`src/rtl/alarm_ctrl_if.sv`:
```
// ============================================================================
// Module      : alarm_ctrl_if
// Description : Button, time-of-day and alarm display signals of alarm_ctrl.
// Revision    : 1.0 - initial release
// ============================================================================
`default_nettype none

interface alarm_ctrl_if;
    // Timebase and debounced button pulses
    logic       en1hz;
    logic       sig2hz;
    logic       almode;
    logic       select;
    logic       adjust;
    logic       snooze;
    // Running time of day, BCD
    logic [1:0] hourh;
    logic [3:0] hourl;
    logic [2:0] minh;
    logic [3:0] minl;
    logic [2:0] sech;
    logic [3:0] secl;
    // Alarm time, display enables and annunciators
    logic [1:0] ahourh;
    logic [3:0] ahourl;
    logic [2:0] aminh;
    logic [3:0] aminl;
    logic       ashow;
    logic       ahouron;
    logic       aminon;
    logic       armed;
    logic       ring;
    logic       buzz;
    logic [1:0] snzcnt;

    modport master (
        output en1hz, sig2hz, almode, select, adjust, snooze,
        output hourh, hourl, minh, minl, sech, secl,
        input  ahourh, ahourl, aminh, aminl, ashow, ahouron, aminon,
        input  armed, ring, buzz, snzcnt
    );

    modport slave (
        input  en1hz, sig2hz, almode, select, adjust, snooze,
        input  hourh, hourl, minh, minl, sech, secl,
        output ahourh, ahourl, aminh, aminl, ashow, ahouron, aminon,
        output armed, ring, buzz, snzcnt
    );
endinterface

`default_nettype wire

```
`src/rtl/alarm_ctrl.sv`:
```
// ============================================================================
// Module      : alarm_ctrl
// Description : 24h alarm controller: BCD alarm edit, arm, match, ring/snooze.
//               Optional snooze support enabled by macro ALARM_SNOOZE_EN.
// Revision    : 1.0 - initial release
// ============================================================================
`default_nettype none

module alarm_ctrl #(
    parameter int RING_SEC   = 60,
    parameter int SNOOZE_SEC = 300,
    parameter int SNOOZE_MAX = 3
) (
    input  wire logic   clk,
    input  wire logic   rst_n,
    alarm_ctrl_if.slave bus_if
);

    localparam logic [2:0] c_st_idle     = 3'd0;
    localparam logic [2:0] c_st_set_hour = 3'd1;
    localparam logic [2:0] c_st_set_min  = 3'd2;
    localparam logic [2:0] c_st_ringing  = 3'd3;
    localparam logic [7:0] c_ring_last   = 8'(RING_SEC - 1);

    logic [2:0] state_q,    state_d;
    logic [1:0] ahourh_q,   ahourh_d;
    logic [3:0] ahourl_q,   ahourl_d;
    logic [2:0] aminh_q,    aminh_d;
    logic [3:0] aminl_q,    aminl_d;
    logic       armed_q,    armed_d;
    logic       match_dly_q;
    logic [7:0] ring_cnt_q, ring_cnt_d;
    logic       w_match;
    logic       w_trigger;
    logic       w_dismiss;
    logic       w_ashow;
    logic       w_ahouron;
    logic       w_aminon;
    logic       w_ring;

`ifdef ALARM_SNOOZE_EN
    localparam logic [2:0] c_st_snoozed = 3'd4;
    localparam logic [9:0] c_snz_load   = 10'(SNOOZE_SEC);
    localparam logic [2:0] c_snz_max    = 3'(SNOOZE_MAX);

    logic [9:0] snz_tmr_q, snz_tmr_d;
    logic [1:0] snzcnt_q,  snzcnt_d;
`else
    logic w_unused_snooze;
    assign w_unused_snooze = ^{bus_if.snooze, 10'(SNOOZE_SEC), 2'(SNOOZE_MAX)};
`endif

    // Seconds must be 00 so the alarm fires once, at the top of the minute.
    assign w_match = armed_q
                   & (bus_if.hourh == ahourh_q) & (bus_if.hourl == ahourl_q)
                   & (bus_if.minh  == aminh_q)  & (bus_if.minl  == aminl_q)
                   & (bus_if.sech  == 3'd0)     & (bus_if.secl  == 4'd0);
    assign w_trigger = w_match & ~match_dly_q;
    assign w_dismiss = bus_if.almode | bus_if.adjust;

    // ------------------------------------------------------------------
    // State and datapath registers
    // ------------------------------------------------------------------
    always_ff @(posedge clk or negedge rst_n) begin
        if (!rst_n) begin
            state_q     <= c_st_idle;
            ahourh_q    <= 2'd0;
            ahourl_q    <= 4'd6;
            aminh_q     <= 3'd0;
            aminl_q     <= 4'd0;
            armed_q     <= 1'b0;
            match_dly_q <= 1'b0;
            ring_cnt_q  <= 8'd0;
`ifdef ALARM_SNOOZE_EN
            snz_tmr_q   <= 10'd0;
            snzcnt_q    <= 2'd0;
`endif
        end else begin
            state_q     <= state_d;
            ahourh_q    <= ahourh_d;
            ahourl_q    <= ahourl_d;
            aminh_q     <= aminh_d;
            aminl_q     <= aminl_d;
            armed_q     <= armed_d;
            match_dly_q <= w_match;
            ring_cnt_q  <= ring_cnt_d;
`ifdef ALARM_SNOOZE_EN
            snz_tmr_q   <= snz_tmr_d;
            snzcnt_q    <= snzcnt_d;
`endif
        end
    end

    // ------------------------------------------------------------------
    // Next-state and datapath update
    // ------------------------------------------------------------------
    always_comb begin
        state_d    = state_q;
        ahourh_d   = ahourh_q;
        ahourl_d   = ahourl_q;
        aminh_d    = aminh_q;
        aminl_d    = aminl_q;
        armed_d    = armed_q;
        ring_cnt_d = ring_cnt_q;
`ifdef ALARM_SNOOZE_EN
        snz_tmr_d  = snz_tmr_q;
        snzcnt_d   = snzcnt_q;
`endif
        case (state_q)
            c_st_idle: begin
                if (bus_if.almode) begin
                    state_d = c_st_set_hour;
                end else if (w_trigger) begin
                    state_d    = c_st_ringing;
                    ring_cnt_d = 8'd0;
`ifdef ALARM_SNOOZE_EN
                    snzcnt_d   = 2'd0;
`endif
                end else if (bus_if.adjust) begin
                    armed_d = ~armed_q;
                end
            end
            c_st_set_hour: begin
                if (bus_if.almode) begin
                    state_d = c_st_idle;
                end else if (bus_if.select) begin
                    state_d = c_st_set_min;
                end else if (bus_if.adjust) begin
                    if (ahourh_q == 2'd2 && ahourl_q == 4'd3) begin
                        ahourh_d = 2'd0;
                        ahourl_d = 4'd0;
                    end else if (ahourl_q == 4'd9) begin
                        ahourh_d = ahourh_q + 2'd1;
                        ahourl_d = 4'd0;
                    end else begin
                        ahourl_d = ahourl_q + 4'd1;
                    end
                end
            end
            c_st_set_min: begin
                if (bus_if.almode) begin
                    state_d = c_st_idle;
                end else if (bus_if.select) begin
                    state_d = c_st_set_hour;
                end else if (bus_if.adjust) begin
                    // Minute wraps 59 -> 00 on its own; the hour is left alone.
                    if (aminl_q == 4'd9) begin
                        aminl_d = 4'd0;
                        aminh_d = (aminh_q == 3'd5) ? 3'd0 : aminh_q + 3'd1;
                    end else begin
                        aminl_d = aminl_q + 4'd1;
                    end
                end
            end
            c_st_ringing: begin
                if (w_dismiss) begin
                    state_d = c_st_idle;
                end
`ifdef ALARM_SNOOZE_EN
                else if (bus_if.snooze && ({1'b0, snzcnt_q} < c_snz_max)) begin
                    state_d   = c_st_snoozed;
                    snz_tmr_d = c_snz_load;
                    snzcnt_d  = snzcnt_q + 2'd1;
                end
`endif
                else if (bus_if.en1hz) begin
                    if (ring_cnt_q == c_ring_last) begin
                        state_d = c_st_idle;
                    end else begin
                        ring_cnt_d = ring_cnt_q + 8'd1;
                    end
                end
            end
`ifdef ALARM_SNOOZE_EN
            c_st_snoozed: begin
                if (w_dismiss) begin
                    state_d = c_st_idle;
                end else if (bus_if.en1hz) begin
                    if (snz_tmr_q == 10'd1) begin
                        state_d    = c_st_ringing;
                        ring_cnt_d = 8'd0;
                        snz_tmr_d  = 10'd0;
                    end else begin
                        snz_tmr_d = snz_tmr_q - 10'd1;
                    end
                end
            end
`endif
            default: state_d = c_st_idle;
        endcase
    end

    // ------------------------------------------------------------------
    // State-decoded outputs
    // ------------------------------------------------------------------
    always_comb begin
        w_ashow   = 1'b0;
        w_ahouron = 1'b1;
        w_aminon  = 1'b1;
        w_ring    = 1'b0;
        case (state_q)
            c_st_set_hour: begin
                w_ashow   = 1'b1;
                w_ahouron = bus_if.sig2hz;
            end
            c_st_set_min: begin
                w_ashow  = 1'b1;
                w_aminon = bus_if.sig2hz;
            end
            c_st_ringing: w_ring = 1'b1;
            default: ;
        endcase
    end

    assign bus_if.ahourh  = ahourh_q;
    assign bus_if.ahourl  = ahourl_q;
    assign bus_if.aminh   = aminh_q;
    assign bus_if.aminl   = aminl_q;
    assign bus_if.armed   = armed_q;
    assign bus_if.ashow   = w_ashow;
    assign bus_if.ahouron = w_ahouron;
    assign bus_if.aminon  = w_aminon;
    assign bus_if.ring    = w_ring;
    assign bus_if.buzz    = w_ring & bus_if.sig2hz;
`ifdef ALARM_SNOOZE_EN
    assign bus_if.snzcnt  = snzcnt_q;
`else
    assign bus_if.snzcnt  = 2'b00;
`endif

endmodule

`default_nettype wire

```
`src/flat_wrapper.sv`:
```
// flat-port wrapper written by rule: the top's interface ports become plain ports
module alarm_ctrl_flat 
#(
    parameter int RING_SEC   = 60,
    parameter int SNOOZE_SEC = 300,
    parameter int SNOOZE_MAX = 3
)
  (clk, rst_n, bus_if_en1hz, bus_if_sig2hz, bus_if_almode, bus_if_select, bus_if_adjust, bus_if_snooze, bus_if_hourh, bus_if_hourl, bus_if_minh, bus_if_minl, bus_if_sech, bus_if_secl, bus_if_ahourh, bus_if_ahourl, bus_if_aminh, bus_if_aminl, bus_if_ashow, bus_if_ahouron, bus_if_aminon, bus_if_armed, bus_if_ring, bus_if_buzz, bus_if_snzcnt);
  alarm_ctrl_if bus_if_i ();
  input  wire logic clk;
  input  wire logic rst_n;
  input wire logic [$bits(bus_if_i.en1hz)-1:0] bus_if_en1hz;
  input wire logic [$bits(bus_if_i.sig2hz)-1:0] bus_if_sig2hz;
  input wire logic [$bits(bus_if_i.almode)-1:0] bus_if_almode;
  input wire logic [$bits(bus_if_i.select)-1:0] bus_if_select;
  input wire logic [$bits(bus_if_i.adjust)-1:0] bus_if_adjust;
  input wire logic [$bits(bus_if_i.snooze)-1:0] bus_if_snooze;
  input wire logic [$bits(bus_if_i.hourh)-1:0] bus_if_hourh;
  input wire logic [$bits(bus_if_i.hourl)-1:0] bus_if_hourl;
  input wire logic [$bits(bus_if_i.minh)-1:0] bus_if_minh;
  input wire logic [$bits(bus_if_i.minl)-1:0] bus_if_minl;
  input wire logic [$bits(bus_if_i.sech)-1:0] bus_if_sech;
  input wire logic [$bits(bus_if_i.secl)-1:0] bus_if_secl;
  output wire logic [$bits(bus_if_i.ahourh)-1:0] bus_if_ahourh;
  output wire logic [$bits(bus_if_i.ahourl)-1:0] bus_if_ahourl;
  output wire logic [$bits(bus_if_i.aminh)-1:0] bus_if_aminh;
  output wire logic [$bits(bus_if_i.aminl)-1:0] bus_if_aminl;
  output wire logic [$bits(bus_if_i.ashow)-1:0] bus_if_ashow;
  output wire logic [$bits(bus_if_i.ahouron)-1:0] bus_if_ahouron;
  output wire logic [$bits(bus_if_i.aminon)-1:0] bus_if_aminon;
  output wire logic [$bits(bus_if_i.armed)-1:0] bus_if_armed;
  output wire logic [$bits(bus_if_i.ring)-1:0] bus_if_ring;
  output wire logic [$bits(bus_if_i.buzz)-1:0] bus_if_buzz;
  output wire logic [$bits(bus_if_i.snzcnt)-1:0] bus_if_snzcnt;
  assign bus_if_i.en1hz = bus_if_en1hz;
  assign bus_if_i.sig2hz = bus_if_sig2hz;
  assign bus_if_i.almode = bus_if_almode;
  assign bus_if_i.select = bus_if_select;
  assign bus_if_i.adjust = bus_if_adjust;
  assign bus_if_i.snooze = bus_if_snooze;
  assign bus_if_i.hourh = bus_if_hourh;
  assign bus_if_i.hourl = bus_if_hourl;
  assign bus_if_i.minh = bus_if_minh;
  assign bus_if_i.minl = bus_if_minl;
  assign bus_if_i.sech = bus_if_sech;
  assign bus_if_i.secl = bus_if_secl;
  assign bus_if_ahourh = bus_if_i.ahourh;
  assign bus_if_ahourl = bus_if_i.ahourl;
  assign bus_if_aminh = bus_if_i.aminh;
  assign bus_if_aminl = bus_if_i.aminl;
  assign bus_if_ashow = bus_if_i.ashow;
  assign bus_if_ahouron = bus_if_i.ahouron;
  assign bus_if_aminon = bus_if_i.aminon;
  assign bus_if_armed = bus_if_i.armed;
  assign bus_if_ring = bus_if_i.ring;
  assign bus_if_buzz = bus_if_i.buzz;
  assign bus_if_snzcnt = bus_if_i.snzcnt;
  alarm_ctrl #(.RING_SEC(RING_SEC), .SNOOZE_SEC(SNOOZE_SEC), .SNOOZE_MAX(SNOOZE_MAX)) u_core (.clk(clk), .rst_n(rst_n), .bus_if(bus_if_i));
endmodule
```
`config.mk`:
```
export PLATFORM = ihp-sg13g2
export DESIGN_NAME = alarm_ctrl_flat
export DESIGN_NICKNAME = d
export VERILOG_FILES = /design/src/rtl/alarm_ctrl_if.sv /design/src/rtl/alarm_ctrl.sv /design/src/flat_wrapper.sv
export SDC_FILE = /design/constraint.sdc
export NUM_CORES = 1
export LEC_CHECK = 0
export ABC_AREA = 0
export BUFFER_PORTS_ARGS = -buffer_cell sg13g2_buf_4
export CAP_MARGIN = 20
export CORE_MARGIN = 22
export CORE_UTILIZATION = 51
export DETAILED_ROUTE_END_ITERATION = 8
export PLACE_DENSITY = 0.78
export SYNTH_ARGS = -nofsm -noshare
export SYNTH_HDL_FRONTEND = slang
export SYNTH_SLANG_ARGS = --single-unit
```
`constraint.sdc`:
```
create_clock -name clk -period 2.2 [get_ports clk]
set_input_delay 0.44 -clock clk [delete_from_list [all_inputs] [get_ports clk]]
set_output_delay 0.44 -clock clk [all_outputs]
set_load 0.01 [all_outputs]
```
After elaboration in Yosys (flattened, before gate mapping). Index checks and enable logic that the tools add are counted.

Register bits after elaboration: 26. Input bits: 28. Output and inout port bits: 21. Logic and storage cells: 90.

Add/subtract/negate cells: 5. Eq/ne operators: 23. Mux-type cells: 26. Bitwise gates (word level): 14. Reductions and logical operators: 14.

Operators by type and width (count): $mux 8 (5); $mux 3 (10); $pmux 8 s2 (1); $reduce_and 5->1 (3); $mux 4 (3); $pmux 3 s4 (1); $reduce_and 4->1 (3); $add 4x1->4 const B (2); $add 8x1->8 const B (1); $and 1x1->1 (8); $eq 4x4->1 (2); $eq 4x4->1 const B (2); $eq 8x6->1 const B (1); $ne 2x2->1 const B (4); $eq 3x2->1 const B (2); $logic_not 3->1 (2); $ne 3x2->1 const B (2); $ne 3x3->1 const B (2); $reduce_and 6->1 (1); $not 1->1 (5); $eq 4x2->1 const B (1); $logic_not 4->1 (1); $mux 1 (4); $mux 2 (2); other kinds (13) (14).

Logic depth before layout (Yosys ltp). Gate-level depths: netlist (run 1).

Depth in word-level cells: 11. Mapped depth: 7. Depth with buffers taken out: 5.

Worst setup path after synthesis (run 1). Ideal clock, no wire load.

Path type: in2reg. From: input bus_if_sech[1]. To: register u_core.ring_cnt_q[1]. Library setup time: 123 ps. Arrival time: 1141 ps. Data required time: 2077 ps. Path slack: 936 ps. Stages: 6. Path buffers: 1. Cell sequence: nor4_2 -> nand4_1 -> nor3_2 -> a21o_2 -> buf_8 -> a21oi_1.

Longest elaborated chain between the ends: 6.

Ends and longest elaborated chain: start, declared (RTL line flat_wrapper.sv:22) `input wire logic [$bits(bus_if_i.sech)-1:0] bus_if_sech;`; $logic_not 3->1 (RTL line alarm_ctrl.sv:57) `& (bus_if.sech == 3'd0) & (bus_if.secl == 4'd0);`; $and 1x1->1 (2 in series) (RTL line alarm_ctrl.sv:57); $and 1x1->1 (RTL line alarm_ctrl.sv:58) `assign w_trigger = w_match & ~match_dly_q;`; $ne 2x1->1 (no line); $reduce_and 6->1 (no line); end signal, assigned (RTL line alarm_ctrl.sv:86) `ring_cnt_q <= ring_cnt_d;`; end, declared (RTL line alarm_ctrl.sv:32) `logic [7:0] ring_cnt_q, ring_cnt_d;`.

No other way between the ends. A chain may end at the register's enable or synchronous reset.

Final worst setup path (run 1).
From: register u_core.state_q[1]. To: output bus_if_ahouron.

Longest elaborated chain between the ends: 2.

Ends and longest elaborated chain: start, declared (RTL line alarm_ctrl.sv:25) `logic [2:0] state_q, state_d;`; start signal, assigned (RTL line alarm_ctrl.sv:66) `state_q <= c_st_idle;`; start signal, assigned (RTL line alarm_ctrl.sv:79) `state_q <= state_d;`; $eq 3x1->1 (RTL line alarm_ctrl.sv:201) `case (state_q)`; $mux 1 (RTL line alarm_ctrl.sv:201); end, declared (RTL line flat_wrapper.sv:29) `output wire logic [$bits(bus_if_i.ahouron)-1:0] bus_if_ahouron;`.

No other way between the ends.

==> metrics.txt, run 1 <==
# TYPE chip_impl_metric gauge
chip_impl_metric{name="cts_max_level",unit=""} 2
chip_impl_metric{name="cts_buffer_depth",unit=""} 2
chip_impl_metric{name="detail_route.drc_violations",unit=""} 0
chip_impl_metric{name="worst_ep_required_time",unit="ns"} 1.76
chip_impl_metric{name="clk-insertion-delay-late",unit="ns"} 0.19
chip_impl_metric{name="report.power.total",unit="mW"} 1.48
chip_impl_metric{name="setup-tns-final",unit="ns"} 0
chip_impl_metric{name="finalHoldViolCount",unit=""} 0
chip_impl_metric{name="postSynthAreaPerCell",unit="um2"} 15.6
chip_impl_metric{name="maxClockFrequency",unit="MHz"} 718
chip_impl_info{name="timing_worst_setup_path_type",value="flop to output pin"} 1
chip_impl_metric{name="layout_overhead_on_the_synthesized_area",unit="%"} 23.2
chip_impl_metric{name="finalMaxSlewViolations",unit=""} 0
chip_impl_metric{name="finalWorstSetupSlack",unit="ns"} 0.807
chip_impl_metric{name="seq_area_frac_synth",unit="%"} 41.2
chip_impl_metric{name="route.layer.metal2.wl",unit="um"} 3320
chip_impl_info{name="run_status",value="complete, no violations"} 1
chip_impl_metric{name="wl_metal4",unit="um"} 192
chip_impl_info{name="kind_of_cell_with_the_highest_combined_delay_on_the_critical_path",value="simple AND/OR/NAND/NOR gates"} 1
chip_impl_metric{name="cp_data_arrival_time",unit="ns"} 0.95
chip_impl_metric{name="final_core_utilization",unit="%"} 63.9
chip_impl_metric{name="dr_total_vias",unit=""} 1460
chip_impl_metric{name="nNetsFinal",unit=""} 272
chip_impl_metric{name="pre_cts_ws",unit="ns"} 0.749
chip_impl_info{name="critPathLaunchType",value="flop"} 1
chip_impl_metric{name="holdBufCountCts",unit=""} 0
chip_impl_info{name="worst_hold_path_type",value="flop to flop"} 1
chip_impl_metric{name="number_of_max_fanout_violations_in_the_final_report",unit=""} 0
chip_impl_metric{name="period_share",unit="%"} 63.3
chip_impl_metric{name="finClkSkew",unit="ns"} 0.00558
chip_impl_metric{name="via_count_of_the_first_global_routing_pass",unit=""} 1397
chip_impl_metric{name="ys_ff_latch",unit=""} 25
chip_impl_metric{name="grt_pass1_wl",unit="um"} 9130
chip_impl_metric{name="yosys.area.top_type_share",unit="%"} 41.2
chip_impl_metric{name="worst_setup_hold_path_clk_slew",unit="ns"} 0.05
chip_impl_metric{name="fp.coreArea",unit="mm2"} 0.00573
chip_impl_metric{name="floorplan.tapcells",unit=""} 0
chip_impl_metric{name="port-buffer-count",unit=""} 45
chip_impl_info{name="synth_top_cells_by_area",value="sg13g2_dfrbpq_1, sg13g2_a21oi_1, sg13g2_xor2_1, sg13g2_o21ai_1, sg13g2_xnor2_1"} 1
chip_impl_metric{name="irDropWorstVdd",unit="mV"} 2.48
chip_impl_metric{name="numCtsBuffers",unit=""} 5
chip_impl_metric{name="avgViaCountPerCell",unit=""} 5.96
chip_impl_metric{name="die_area",unit="mm2"} 0.0145
chip_impl_metric{name="final_antenna_net_count",unit=""} 0
chip_impl_metric{name="drtIter0Drc",unit=""} 85
chip_impl_metric{name="worst_pin_slew",unit="ns"} 0.317
chip_impl_metric{name="groute.usage.overall",unit="%"} 5.70
chip_impl_metric{name="final_design_area_no_fill",unit="mm2"} 0.00366
chip_impl_info{name="tritoncts",value="built"} 1
chip_impl_metric{name="grt_max_degree",unit=""} 9
chip_impl_info{name="synth_top_area_cell",value="sg13g2_dfrbpq_1"} 1
chip_impl_metric{name="synthCells",unit=""} 191
chip_impl_metric{name="antenna_cell_count",unit=""} 0
chip_impl_metric{name="detailed_placement_hpwl",unit="um"} 4790
chip_impl_metric{name="firstDrtPassIters",unit=""} 4
chip_impl_metric{name="finalWeightedCongestion",unit=""} 0.497
chip_impl_metric{name="post_dp_cell_area",unit="mm2"} 0.00357
chip_impl_metric{name="grt.overflow.total",unit=""} 0
chip_impl_metric{name="leak_pwr",unit="nW"} 149
chip_impl_info{name="timing.critical_path.to_type",value="output pin"} 1
chip_impl_metric{name="power_density",unit="mW/mm2"} 403
chip_impl_info{name="crit_path_cell_trace",value="buf_1 > nand2b_1 > or2_1 > buf_4"} 1
chip_impl_info{name="clock_tree.root_cell",value="sg13g2_buf_4"} 1
chip_impl_info{name="rsz0062_at_grt",value="false"} 1
chip_impl_metric{name="io_pins",unit=""} 49
chip_impl_metric{name="initial_core_util",unit="%"} 51.9
chip_impl_metric{name="routedWlPerCell",unit="um"} 23.5
chip_impl_metric{name="detailroute.wirelength.metal3",unit="um"} 2230
chip_impl_metric{name="floorplan.rows",unit=""} 20
chip_impl_metric{name="crit_path_max_fanout",unit=""} 8
chip_impl_metric{name="timing.slew.headroom",unit="%"} 87.4
chip_impl_metric{name="netlist_area_before_placement",unit="mm2"} 0.00297
chip_impl_metric{name="worst_path_largest_cell_delay",unit="ns"} 0.20
chip_impl_metric{name="dieHeight",unit="um"} 120
chip_impl_metric{name="count_of_cell_types_in_the_netlist",unit=""} 37
chip_impl_info{name="critical_path.slowest_cell",value="sg13g2_dfrbpq_1"} 1
chip_impl_metric{name="cts_resized",unit=""} 0
chip_impl_metric{name="maxCapViolations",unit=""} 0
chip_impl_metric{name="postCtsSetupRepairBufs",unit=""} 0
chip_impl_metric{name="wl",unit="um"} 5760
chip_impl_metric{name="yosys_warnings",unit=""} 1
chip_impl_metric{name="finalSetupViolCount",unit=""} 0
chip_impl_metric{name="cp.buffers_inverters",unit=""} 2
chip_impl_metric{name="cts_num_sinks",unit=""} 25
chip_impl_metric{name="drive_above_1_share",unit="%"} 24.5
chip_impl_metric{name="shortest_clock_period_the_worst_path_allows_after_layout",unit="ns"} 1.39
chip_impl_metric{name="grt_antenna_before_repair",unit=""} 0
chip_impl_metric{name="fill_cells",unit=""} 307
chip_impl_metric{name="die_w",unit="um"} 120
## routing by layer
| layer | share of wire (%) | vias up | GRT usage [%] |
|---|---|---|---|
| Metal3 | 39 | 41 | 8.14 |
| Metal5 | 0.33 | - | 0 |
| Metal2 | 58 | 624 | 15.7 |
| Metal1 | - | 793 | - |
| Metal4 | 3.3 | 2 | 0 |
## kinds of logic after synthesis
group	Yosys count	share of synthesized area [%]
xor+xnor	19	9.27
other cells	1	0.244
buf+inv	21	6.41
simple gates	69	23.7
flops	25	41.2
compound gates	51	16.2
mux	5	3.05
## where the power goes
part           switching, mW  internal, mW
sequential            0.0795         0.748
combinational          0.226         0.237
clock                 0.0978        0.0881
total                  0.404          1.07
## placed cells by master, fill, tap and decap left out, types with 4 or more instances in the layout
| cell | count |
|---|---|
| sg13g2_xor2_1 | 11 |
| sg13g2_o21ai_1 | 16 |
| sg13g2_nand2b_1 | 7 |
| sg13g2_buf_4 | 50 |
| sg13g2_nor2_1 | 9 |
| sg13g2_nor3_1 | 6 |
| sg13g2_xnor2_1 | 8 |
| sg13g2_inv_1 | 15 |
| sg13g2_nand2_1 | 6 |
| sg13g2_mux2_1 | 5 |
| sg13g2_a21oi_1 | 30 |
| sg13g2_dfrbpq_1 | 25 |
| sg13g2_nor2b_1 | 6 |
| sg13g2_and4_1 | 4 |
| sg13g2_buf_1 | 9 |
| sg13g2_and2_1 | 6 |
| sg13g2_nand4_1 | 7 |
## sequential cells by signal, summed over array words and instances, names as in the netlist
register and count:
u_core.bus_if.aminl 4, u_core.match_dly_q 1, u_core.bus_if.ahourl 4, u_core.ring_cnt_q 8, u_core.state_q 2, u_core.bus_if.armed 1, u_core.bus_if.aminh 3, u_core.bus_if.ahourh 2
## per-stage QoR
step	hold WS (ns)	instances
2_1_floorplan	0.272	192
5_1_grt	0.324	245
6_report	0.306	245
3_5_place_dp	0.299	237
3_3_place_gp	0.292	237
4_1_cts	0.314	245
## Yosys cell counts (all sizes together)
master and number:
xor2 11, nor2b 7, a221oi 1, or4 1, xnor2 8, a21oi 30, inv 12, nor3 7
nor4 4, nand2 8, buf 9, tielo 1, nor2 10, a22oi 2, o21ai 16, or2 2
nand3b 2, a21o 2, dfrbpq 25, nand4 7, and3 1, and4 5, nand2b 7, and2 7
mux2 5, nand3 1
## final cells by class
class	count	area [um2]	area share [%]
clock buffer	5	72.6	1.98
multi-input combinational	144	1550	42.3
tie	2	14.5	0.396
timing repair buffer	54	719	19.6
sequential	25	1220	33.4
inverter	12	65.3	1.78
clock inverter	3	16.3	0.446
## final timing paths
kind	startpoint	end	slack (ns)	cells past startpoint
setup / recovery	u_core.state_q[1]$_DFFE_PN0P_	bus_if_ahouron	0.81	4
hold / removal	u_core.bus_if.armed$_DFFE_PN0P_	u_core.bus_if.armed$_DFFE_PN0P_	0.31	1
setup reg to reg	u_core.state_q[1]$_DFFE_PN0P_	u_core.bus_if.aminh[1]$_DFFE_PN0P_	0.87	6
hold reg to reg	u_core.bus_if.armed$_DFFE_PN0P_	u_core.bus_if.armed$_DFFE_PN0P_	0.31	1
max in group asynchronous	rst_n	u_core.bus_if.ahourl[3]$_DFFE_PN0P_	1.24	3
min in group asynchronous	rst_n	u_core.ring_cnt_q[2]$_DFFE_PN0P_	0.44	1
No activity file was read; power rests on OpenSTA's default activity.
==> run 2, diff against run 1 <==
==> constraint.sdc (replaced) <==
create_clock -name clk -period 1.3 [get_ports clk]
set_input_delay 0.26 -clock clk [delete_from_list [all_inputs] [get_ports clk]]
set_output_delay 0.26 -clock clk [all_outputs]
set_load 0.01 [all_outputs]
==> run 2 against run 1 <==
- worst hold slack got worse by 0.040 ns
- setup slack lost 0.71 ns
- global-route usage is 0.15 points higher
- final area up 1.2%
- critical path depth up 2
- via count down 0.55%
- flip-flop and latch count is the same
- first-iteration DRC count fell by 47%
- register-to-register slack lost 0.78 ns
- routed wire length increased by 2.9%
- highest routed layer is now Metal4
==> metrics.txt, run 2 (same netlist as run 1, synthesis figures left out) <==
# TYPE chip_impl_metric gauge
chip_impl_metric{name="finalWeightedCongestion",unit=""} 0.502
chip_impl_metric{name="leak_pwr",unit="nW"} 143
chip_impl_metric{name="largest_register_ffs",unit=""} 8
chip_impl_metric{name="dr_total_vias",unit=""} 1452
chip_impl_metric{name="holdBufCountCts",unit=""} 0
chip_impl_metric{name="fp.coreArea",unit="mm2"} 0.00573
chip_impl_metric{name="routedWlPerCell",unit="um"} 23.6
chip_impl_metric{name="via_count_of_the_first_global_routing_pass",unit=""} 1485
chip_impl_metric{name="grt_antenna_before_repair",unit=""} 0
chip_impl_metric{name="number_of_max_fanout_violations_in_the_final_report",unit=""} 0
chip_impl_metric{name="shortest_clock_period_the_worst_path_allows_after_layout",unit="ns"} 1.21
chip_impl_metric{name="crit_path_max_fanout",unit=""} 8
chip_impl_metric{name="grt_pass1_wl",unit="um"} 9300
chip_impl_metric{name="grt.overflow.total",unit=""} 0
chip_impl_metric{name="floorplan.tapcells",unit=""} 0
chip_impl_metric{name="drive_above_1_share",unit="%"} 24.3
chip_impl_metric{name="layout_overhead_on_the_synthesized_area",unit="%"} 24.7
chip_impl_info{name="worst_hold_path_type",value="input pin to async pin"} 1
chip_impl_metric{name="power_density",unit="mW/mm2"} 685
chip_impl_metric{name="detailed_placement_hpwl",unit="um"} 4950
chip_impl_metric{name="finalHoldViolCount",unit=""} 0
chip_impl_metric{name="cts_resized",unit=""} 0
chip_impl_info{name="tritoncts",value="built"} 1
chip_impl_metric{name="worst_setup_hold_path_clk_slew",unit="ns"} 0.05
chip_impl_metric{name="postCtsSetupRepairBufs",unit=""} 0
chip_impl_info{name="timing_worst_setup_path_type",value="flop to flop"} 1
chip_impl_metric{name="detail_route.drc_violations",unit=""} 0
chip_impl_info{name="most_common_cell_after_layout_fill_and_taps_aside",value="sg13g2_buf_4"} 1
chip_impl_metric{name="groute.usage.overall",unit="%"} 5.85
chip_impl_metric{name="final_antenna_net_count",unit=""} 0
chip_impl_metric{name="cts_num_sinks",unit=""} 25
chip_impl_metric{name="placed_cells_incl_taps",unit=""} 243
chip_impl_metric{name="antenna_cell_count",unit=""} 0
chip_impl_info{name="layout.cells.most_common_list",value="sg13g2_buf_4, sg13g2_a21oi_1, sg13g2_dfrbpq_1, sg13g2_o21ai_1, sg13g2_inv_1"} 1
chip_impl_metric{name="timing.slew.headroom",unit="%"} 85.3
chip_impl_metric{name="io_pins",unit=""} 49
chip_impl_metric{name="maxClockFrequency",unit="MHz"} 830
chip_impl_metric{name="cts_max_level",unit=""} 2
chip_impl_info{name="registers.top_by_ff_count",value="u_core.ring_cnt_q"} 1
chip_impl_metric{name="cp_data_arrival_time",unit="ns"} 1.29
chip_impl_metric{name="finalMaxSlewViolations",unit=""} 0
chip_impl_metric{name="finalSetupViolCount",unit=""} 0
chip_impl_metric{name="worst_pin_slew",unit="ns"} 0.368
chip_impl_metric{name="period_share",unit="%"} 92.7
chip_impl_info{name="clock_tree.root_cell",value="sg13g2_buf_4"} 1
chip_impl_metric{name="grt_max_degree",unit=""} 9
chip_impl_metric{name="setup-tns-final",unit="ns"} 0
chip_impl_info{name="timing.critical_path.to_type",value="flop"} 1
chip_impl_info{name="critPathLaunchType",value="flop"} 1
chip_impl_metric{name="clk-insertion-delay-late",unit="ns"} 0.20
chip_impl_metric{name="port-buffer-count",unit=""} 45
chip_impl_metric{name="avgViaCountPerCell",unit=""} 5.78
chip_impl_metric{name="die_area",unit="mm2"} 0.0145
chip_impl_metric{name="irDropWorstVdd",unit="mV"} 4.75
chip_impl_info{name="run_status",value="complete, no violations"} 1
chip_impl_metric{name="drtIter0Drc",unit=""} 45
chip_impl_metric{name="die_w",unit="um"} 120
chip_impl_metric{name="wl",unit="um"} 5930
chip_impl_metric{name="numCtsBuffers",unit=""} 5
chip_impl_metric{name="final_cell_count_no_fill",unit=""} 251
chip_impl_metric{name="cts_buffer_depth",unit=""} 2
chip_impl_metric{name="initial_core_util",unit="%"} 51.9
chip_impl_metric{name="floorplan.rows",unit=""} 20
chip_impl_metric{name="nNetsFinal",unit=""} 278
chip_impl_metric{name="maxCapViolations",unit=""} 0
chip_impl_metric{name="finClkSkew",unit="ns"} 0.00560
chip_impl_metric{name="dieHeight",unit="um"} 120
chip_impl_info{name="rsz0062_at_grt",value="false"} 1
chip_impl_metric{name="worst_ep_required_time",unit="ns"} 1.39
chip_impl_metric{name="firstDrtPassIters",unit=""} 4
-- run 2: cell count changes in the layout (fill, tap and decap cells not counted) --
cell,delta
sg13g2_buf_2,+1
sg13g2_buf_1,+5
-- run 2: layout make-up --
class | count | area, um2
Fill cell | 325 | 2020
Inverter | 12 | 65.3
Clock inverter | 3 | 16.3
Sequential cell | 25 | 1220
Tie cell | 2 | 14.5
Timing Repair Buffer | 60 | 764
Clock buffer | 5 | 72.6
Multi-Input combinational cell | 144 | 1550
-- run 2: worst paths after layout --
check                                                       to                                start  cells after the start  slack (ns)
setup / recovery           u_core.bus_if.ahourh[1]$_DFFE_PN0P_  u_core.bus_if.ahourl[3]$_DFFE_PN0P_                      6        0.09
hold / removal              u_core.bus_if.aminh[1]$_DFFE_PN0P_                                rst_n                      1        0.27
setup reg to reg           u_core.bus_if.ahourh[1]$_DFFE_PN0P_  u_core.bus_if.ahourl[3]$_DFFE_PN0P_                      6        0.09
hold reg to reg                u_core.bus_if.armed$_DFFE_PN0P_      u_core.bus_if.armed$_DFFE_PN0P_                      1        0.31
max in group asynchronous  u_core.bus_if.ahourl[2]$_DFFE_PN1P_                                rst_n                      2        0.76
min in group clk           u_core.bus_if.ahourl[0]$_DFFE_PN0P_                        bus_if_select                      3        0.29
-- run 2: stage by stage --
stage,power (mW),hold slack [ns],area (um2),util (%),setup WS [ns]
global route,2.68,0.260,3710,64.7,0.00474
finish,2.54,0.266,3710,64.7,0.0949
global placement,2.22,0.290,3620,63.1,0.0429
CTS,2.56,0.261,3710,64.7,0.0918
detailed placement,2.24,0.292,3620,63.1,0.0296
floorplan,1.94,0.272,2980,-,0.204
-- run 2: worst max-delay path, cell delays in order (launching register included) --
cell and delay [ns]:
sg13g2_dfrbpq_1 0.21, sg13g2_buf_1 0.17, sg13g2_nand4_1 0.20, sg13g2_nor4_1 0.25, sg13g2_mux2_1 0.17, sg13g2_a22oi_1 0.07, sg13g2_inv_1 0.04
-- run 2: per-layer routing --
metal	vias to the layer above	global-route usage, %	wire length, um
Metal4	0	0	70
Metal3	12	8.56	2410
Metal5	-	0	0
Metal1	804	-	-
Metal2	636	15.8	3450
-- run 2: power breakdown --
part | switching, mW | internal, mW
combinational | 0.423 | 0.417
clock | 0.176 | 0.149
sequential | 0.108 | 1.27
total | 0.707 | 1.83
==> run 3, diff against run 2 <==
--- a/config.mk
+++ b/config.mk
@@ -9,9 +9,9 @@
 export BUFFER_PORTS_ARGS = -buffer_cell sg13g2_buf_4
 export CAP_MARGIN = 20
 export CORE_MARGIN = 22
-export CORE_UTILIZATION = 51
+export CORE_UTILIZATION = 54
 export DETAILED_ROUTE_END_ITERATION = 8
-export PLACE_DENSITY = 0.78
+export PLACE_DENSITY = 0.82
 export SYNTH_ARGS = -nofsm -noshare
 export SYNTH_HDL_FRONTEND = slang
 export SYNTH_SLANG_ARGS = --single-unit
==> constraint.sdc (replaced) <==
create_clock -name clk -period 1.2 [get_ports clk]
set_input_delay 0.24 -clock clk [delete_from_list [all_inputs] [get_ports clk]]
set_output_delay 0.24 -clock clk [all_outputs]
set_load 0.01 [all_outputs]
==> run 3 against run 2 <==
- fmax rose by 7.8%
- die area fell by 3.5%
- flip-flop and latch count did not move
- combinational power rose by 8.1%
- worst hold slack got worse by 0.037 ns
- sequential share of layout area fell by 0.47 points
- non-clock buffer count rose by 10
- critical path depth fell by 1
- utilization rose by 6.7 points
- sequential power rose by 10%
- largest cell class unchanged
- largest power group unchanged
==> metrics.txt, run 3 (same netlist as run 1, synthesis figures left out) <==
# TYPE chip_impl_metric gauge
chip_impl_info{name="run_status",value="complete, no violations"} 1
chip_impl_metric{name="groute.usage.overall",unit="%"} 6.31
chip_impl_metric{name="hold_slack",unit="ns"} 0.229
chip_impl_info{name="timing.critical_path.to_type",value="flop"} 1
chip_impl_metric{name="crit_path_max_fanout",unit=""} 8
chip_impl_metric{name="avgViaCountPerCell",unit=""} 5.80
chip_impl_metric{name="shortest_clock_period_the_worst_path_allows_after_layout",unit="ns"} 1.12
chip_impl_metric{name="grt.overflow.total",unit=""} 0
chip_impl_metric{name="final_antenna_net_count",unit=""} 0
chip_impl_metric{name="firstDrtPassIters",unit=""} 4
chip_impl_metric{name="grt_pass1_wl",unit="um"} 9720
chip_impl_metric{name="final_cell_count_no_fill",unit=""} 261
chip_impl_metric{name="cp_data_arrival_time",unit="ns"} 1.19
chip_impl_metric{name="timing.slew.headroom",unit="%"} 89.5
chip_impl_metric{name="finalMaxSlewViolations",unit=""} 0
chip_impl_metric{name="detailed_placement_hpwl",unit="um"} 5060
chip_impl_info{name="critical_path.slowest_cell",value="sg13g2_and4_2"} 1
chip_impl_info{name="critPathLaunchType",value="flop"} 1
chip_impl_metric{name="cts_max_level",unit=""} 2
chip_impl_info{name="layout.cells.most_common_list",value="sg13g2_buf_4, sg13g2_a21oi_1, sg13g2_buf_1, sg13g2_dfrbpq_1, sg13g2_o21ai_1"} 1
chip_impl_metric{name="initial_core_util",unit="%"} 56.0
chip_impl_metric{name="numCtsBuffers",unit=""} 5
chip_impl_metric{name="setup-tns-final",unit="ns"} 0
chip_impl_metric{name="floorplan.tapcells",unit=""} 0
chip_impl_metric{name="cts_buffer_depth",unit=""} 2
chip_impl_metric{name="routedWlPerCell",unit="um"} 23.5
chip_impl_metric{name="number_of_max_fanout_violations_in_the_final_report",unit=""} 0
chip_impl_metric{name="worst_path_largest_cell_delay",unit="ns"} 0.24
chip_impl_metric{name="port-buffer-count",unit=""} 45
chip_impl_metric{name="clk-insertion-delay-late",unit="ns"} 0.19
chip_impl_info{name="clock_tree.root_cell",value="sg13g2_buf_4"} 1
chip_impl_metric{name="fill_cells",unit=""} 246
chip_impl_metric{name="drive_above_1_share",unit="%"} 25.3
chip_impl_metric{name="maxClockFrequency",unit="MHz"} 894
chip_impl_metric{name="period_share",unit="%"} 93.2
chip_impl_metric{name="report.power.total",unit="mW"} 2.77
chip_impl_metric{name="io_pins",unit=""} 49
chip_impl_info{name="registers.top_by_ff_count",value="u_core.ring_cnt_q"} 1
chip_impl_metric{name="power_density",unit="mW/mm2"} 731
chip_impl_metric{name="fp.coreArea",unit="mm2"} 0.00531
chip_impl_metric{name="worst_pin_slew",unit="ns"} 0.263
chip_impl_metric{name="detail_route.drc_violations",unit=""} 0
chip_impl_info{name="most_common_cell_after_layout_fill_and_taps_aside",value="sg13g2_buf_4"} 1
chip_impl_metric{name="finalSetupViolCount",unit=""} 0
chip_impl_info{name="setup.worst_path.start",value="u_core.bus_if.ahourl[3]$_DFFE_PN0P_"} 1
chip_impl_metric{name="finalHoldViolCount",unit=""} 0
chip_impl_info{name="tritoncts",value="built"} 1
chip_impl_metric{name="finClkSkew",unit="ns"} 0.00641
chip_impl_info{name="reg2reg_from",value="u_core.bus_if.ahourl[3]$_DFFE_PN0P_"} 1
chip_impl_metric{name="grt_antenna_before_repair",unit=""} 0
chip_impl_metric{name="finalWeightedCongestion",unit=""} 0.554
chip_impl_metric{name="leak_pwr",unit="nW"} 122
chip_impl_metric{name="largest_register_ffs",unit=""} 8
chip_impl_metric{name="irDropWorstVdd",unit="mV"} 12.6
chip_impl_metric{name="layout_overhead_on_the_synthesized_area",unit="%"} 27.5
chip_impl_metric{name="dieHeight",unit="um"} 118
chip_impl_metric{name="via_count_of_the_first_global_routing_pass",unit=""} 1627
chip_impl_info{name="timing_worst_setup_path_type",value="flop to flop"} 1
chip_impl_metric{name="grt_max_degree",unit=""} 9
chip_impl_metric{name="worst_ep_required_time",unit="ns"} 1.27
chip_impl_metric{name="floorplan.rows",unit=""} 19
chip_impl_metric{name="dr_total_vias",unit=""} 1515
chip_impl_metric{name="die_w",unit="um"} 118
chip_impl_metric{name="maxCapViolations",unit=""} 0
chip_impl_info{name="crit_path_cell_trace",value="xor2_1 > nor4_2 > and4_2 > a21o_2 > a21oi_1"} 1
chip_impl_metric{name="nNetsFinal",unit=""} 288
chip_impl_info{name="kind_of_cell_with_the_highest_combined_delay_on_the_critical_path",value="simple AND/OR/NAND/NOR gates"} 1
chip_impl_metric{name="worst_setup_hold_path_clk_slew",unit="ns"} 0.05
chip_impl_metric{name="drtIter0Drc",unit=""} 47
chip_impl_info{name="worst_hold_path_type",value="input pin to async pin"} 1
chip_impl_metric{name="cts_num_sinks",unit=""} 25
chip_impl_metric{name="placed_cells_incl_taps",unit=""} 251
chip_impl_metric{name="die_area",unit="mm2"} 0.0140
chip_impl_metric{name="antenna_cell_count",unit=""} 0
chip_impl_metric{name="cp.buffers_inverters",unit=""} 0
chip_impl_metric{name="wl",unit="um"} 6130
[run 3: cell count changes in the layout (fill, tap and decap cells not counted), sizes merged]
cell / delta
buf: +10
[run 3: metal layers]
layer / GRT usage, % / wire, um
Metal2: 15.5 / 3330
Metal4: 0 / 47
Metal5: 0 / 0
Metal3: 10.3 / 2750
[run 3: cell type report]
cell class	count	area (um2)	share of cell area, %
Clock inverter	3	16.3	0.431
Multi-Input combinational cell	144	1550	40.9
Timing Repair Buffer	70	836	22.1
Clock buffer	5	72.6	1.91
Tie cell	2	14.5	0.383
Inverter	12	65.3	1.72
Sequential cell	25	1230	32.6
[run 3: what timing repair did]
item	CTS	global route
setup buffers	0	2
setup endpoints to repair	1	7
pin swaps	0	4
gates resized for setup	1	5
hold buffers	0	0
[run 3: final timing paths]
| kind | to | slack (ns) | depth (start not counted) |
|---|---|---|---|
| max | u_core.ring_cnt_q[4]$_DFFE_PN0P_ | 0.08 | 5 |
| min | u_core.match_dly_q$_DFF_PN0_ | 0.23 | 1 |
| min in group clk | u_core.match_dly_q$_DFF_PN0_ | 0.28 | 3 |
| min reg2reg | u_core.bus_if.armed$_DFFE_PN0P_ | 0.31 | 1 |
| max reg2reg | u_core.ring_cnt_q[4]$_DFFE_PN0P_ | 0.08 | 5 |
| max in group asynchronous | u_core.ring_cnt_q[4]$_DFFE_PN0P_ | 0.69 | 2 |
[run 3: power by group]
part	switching (mW)	internal (mW)
registers	0.136	1.38
clock network	0.185	0.162
logic	0.448	0.460
[run 3: per-stage QoR]
stage / worst slack [ns] / instance area, um2 / util (%)
after floorplan: 0.104 / 2980 / -
after global placement: 0.00956 / 3680 / 69.2
after detailed placement: -0.0148 / 3680 / 69.2
after CTS: 0.0332 / 3770 / 71.0
after global routing: -0.00527 / 3790 / 71.4
final: 0.0818 / 3790 / 71.4
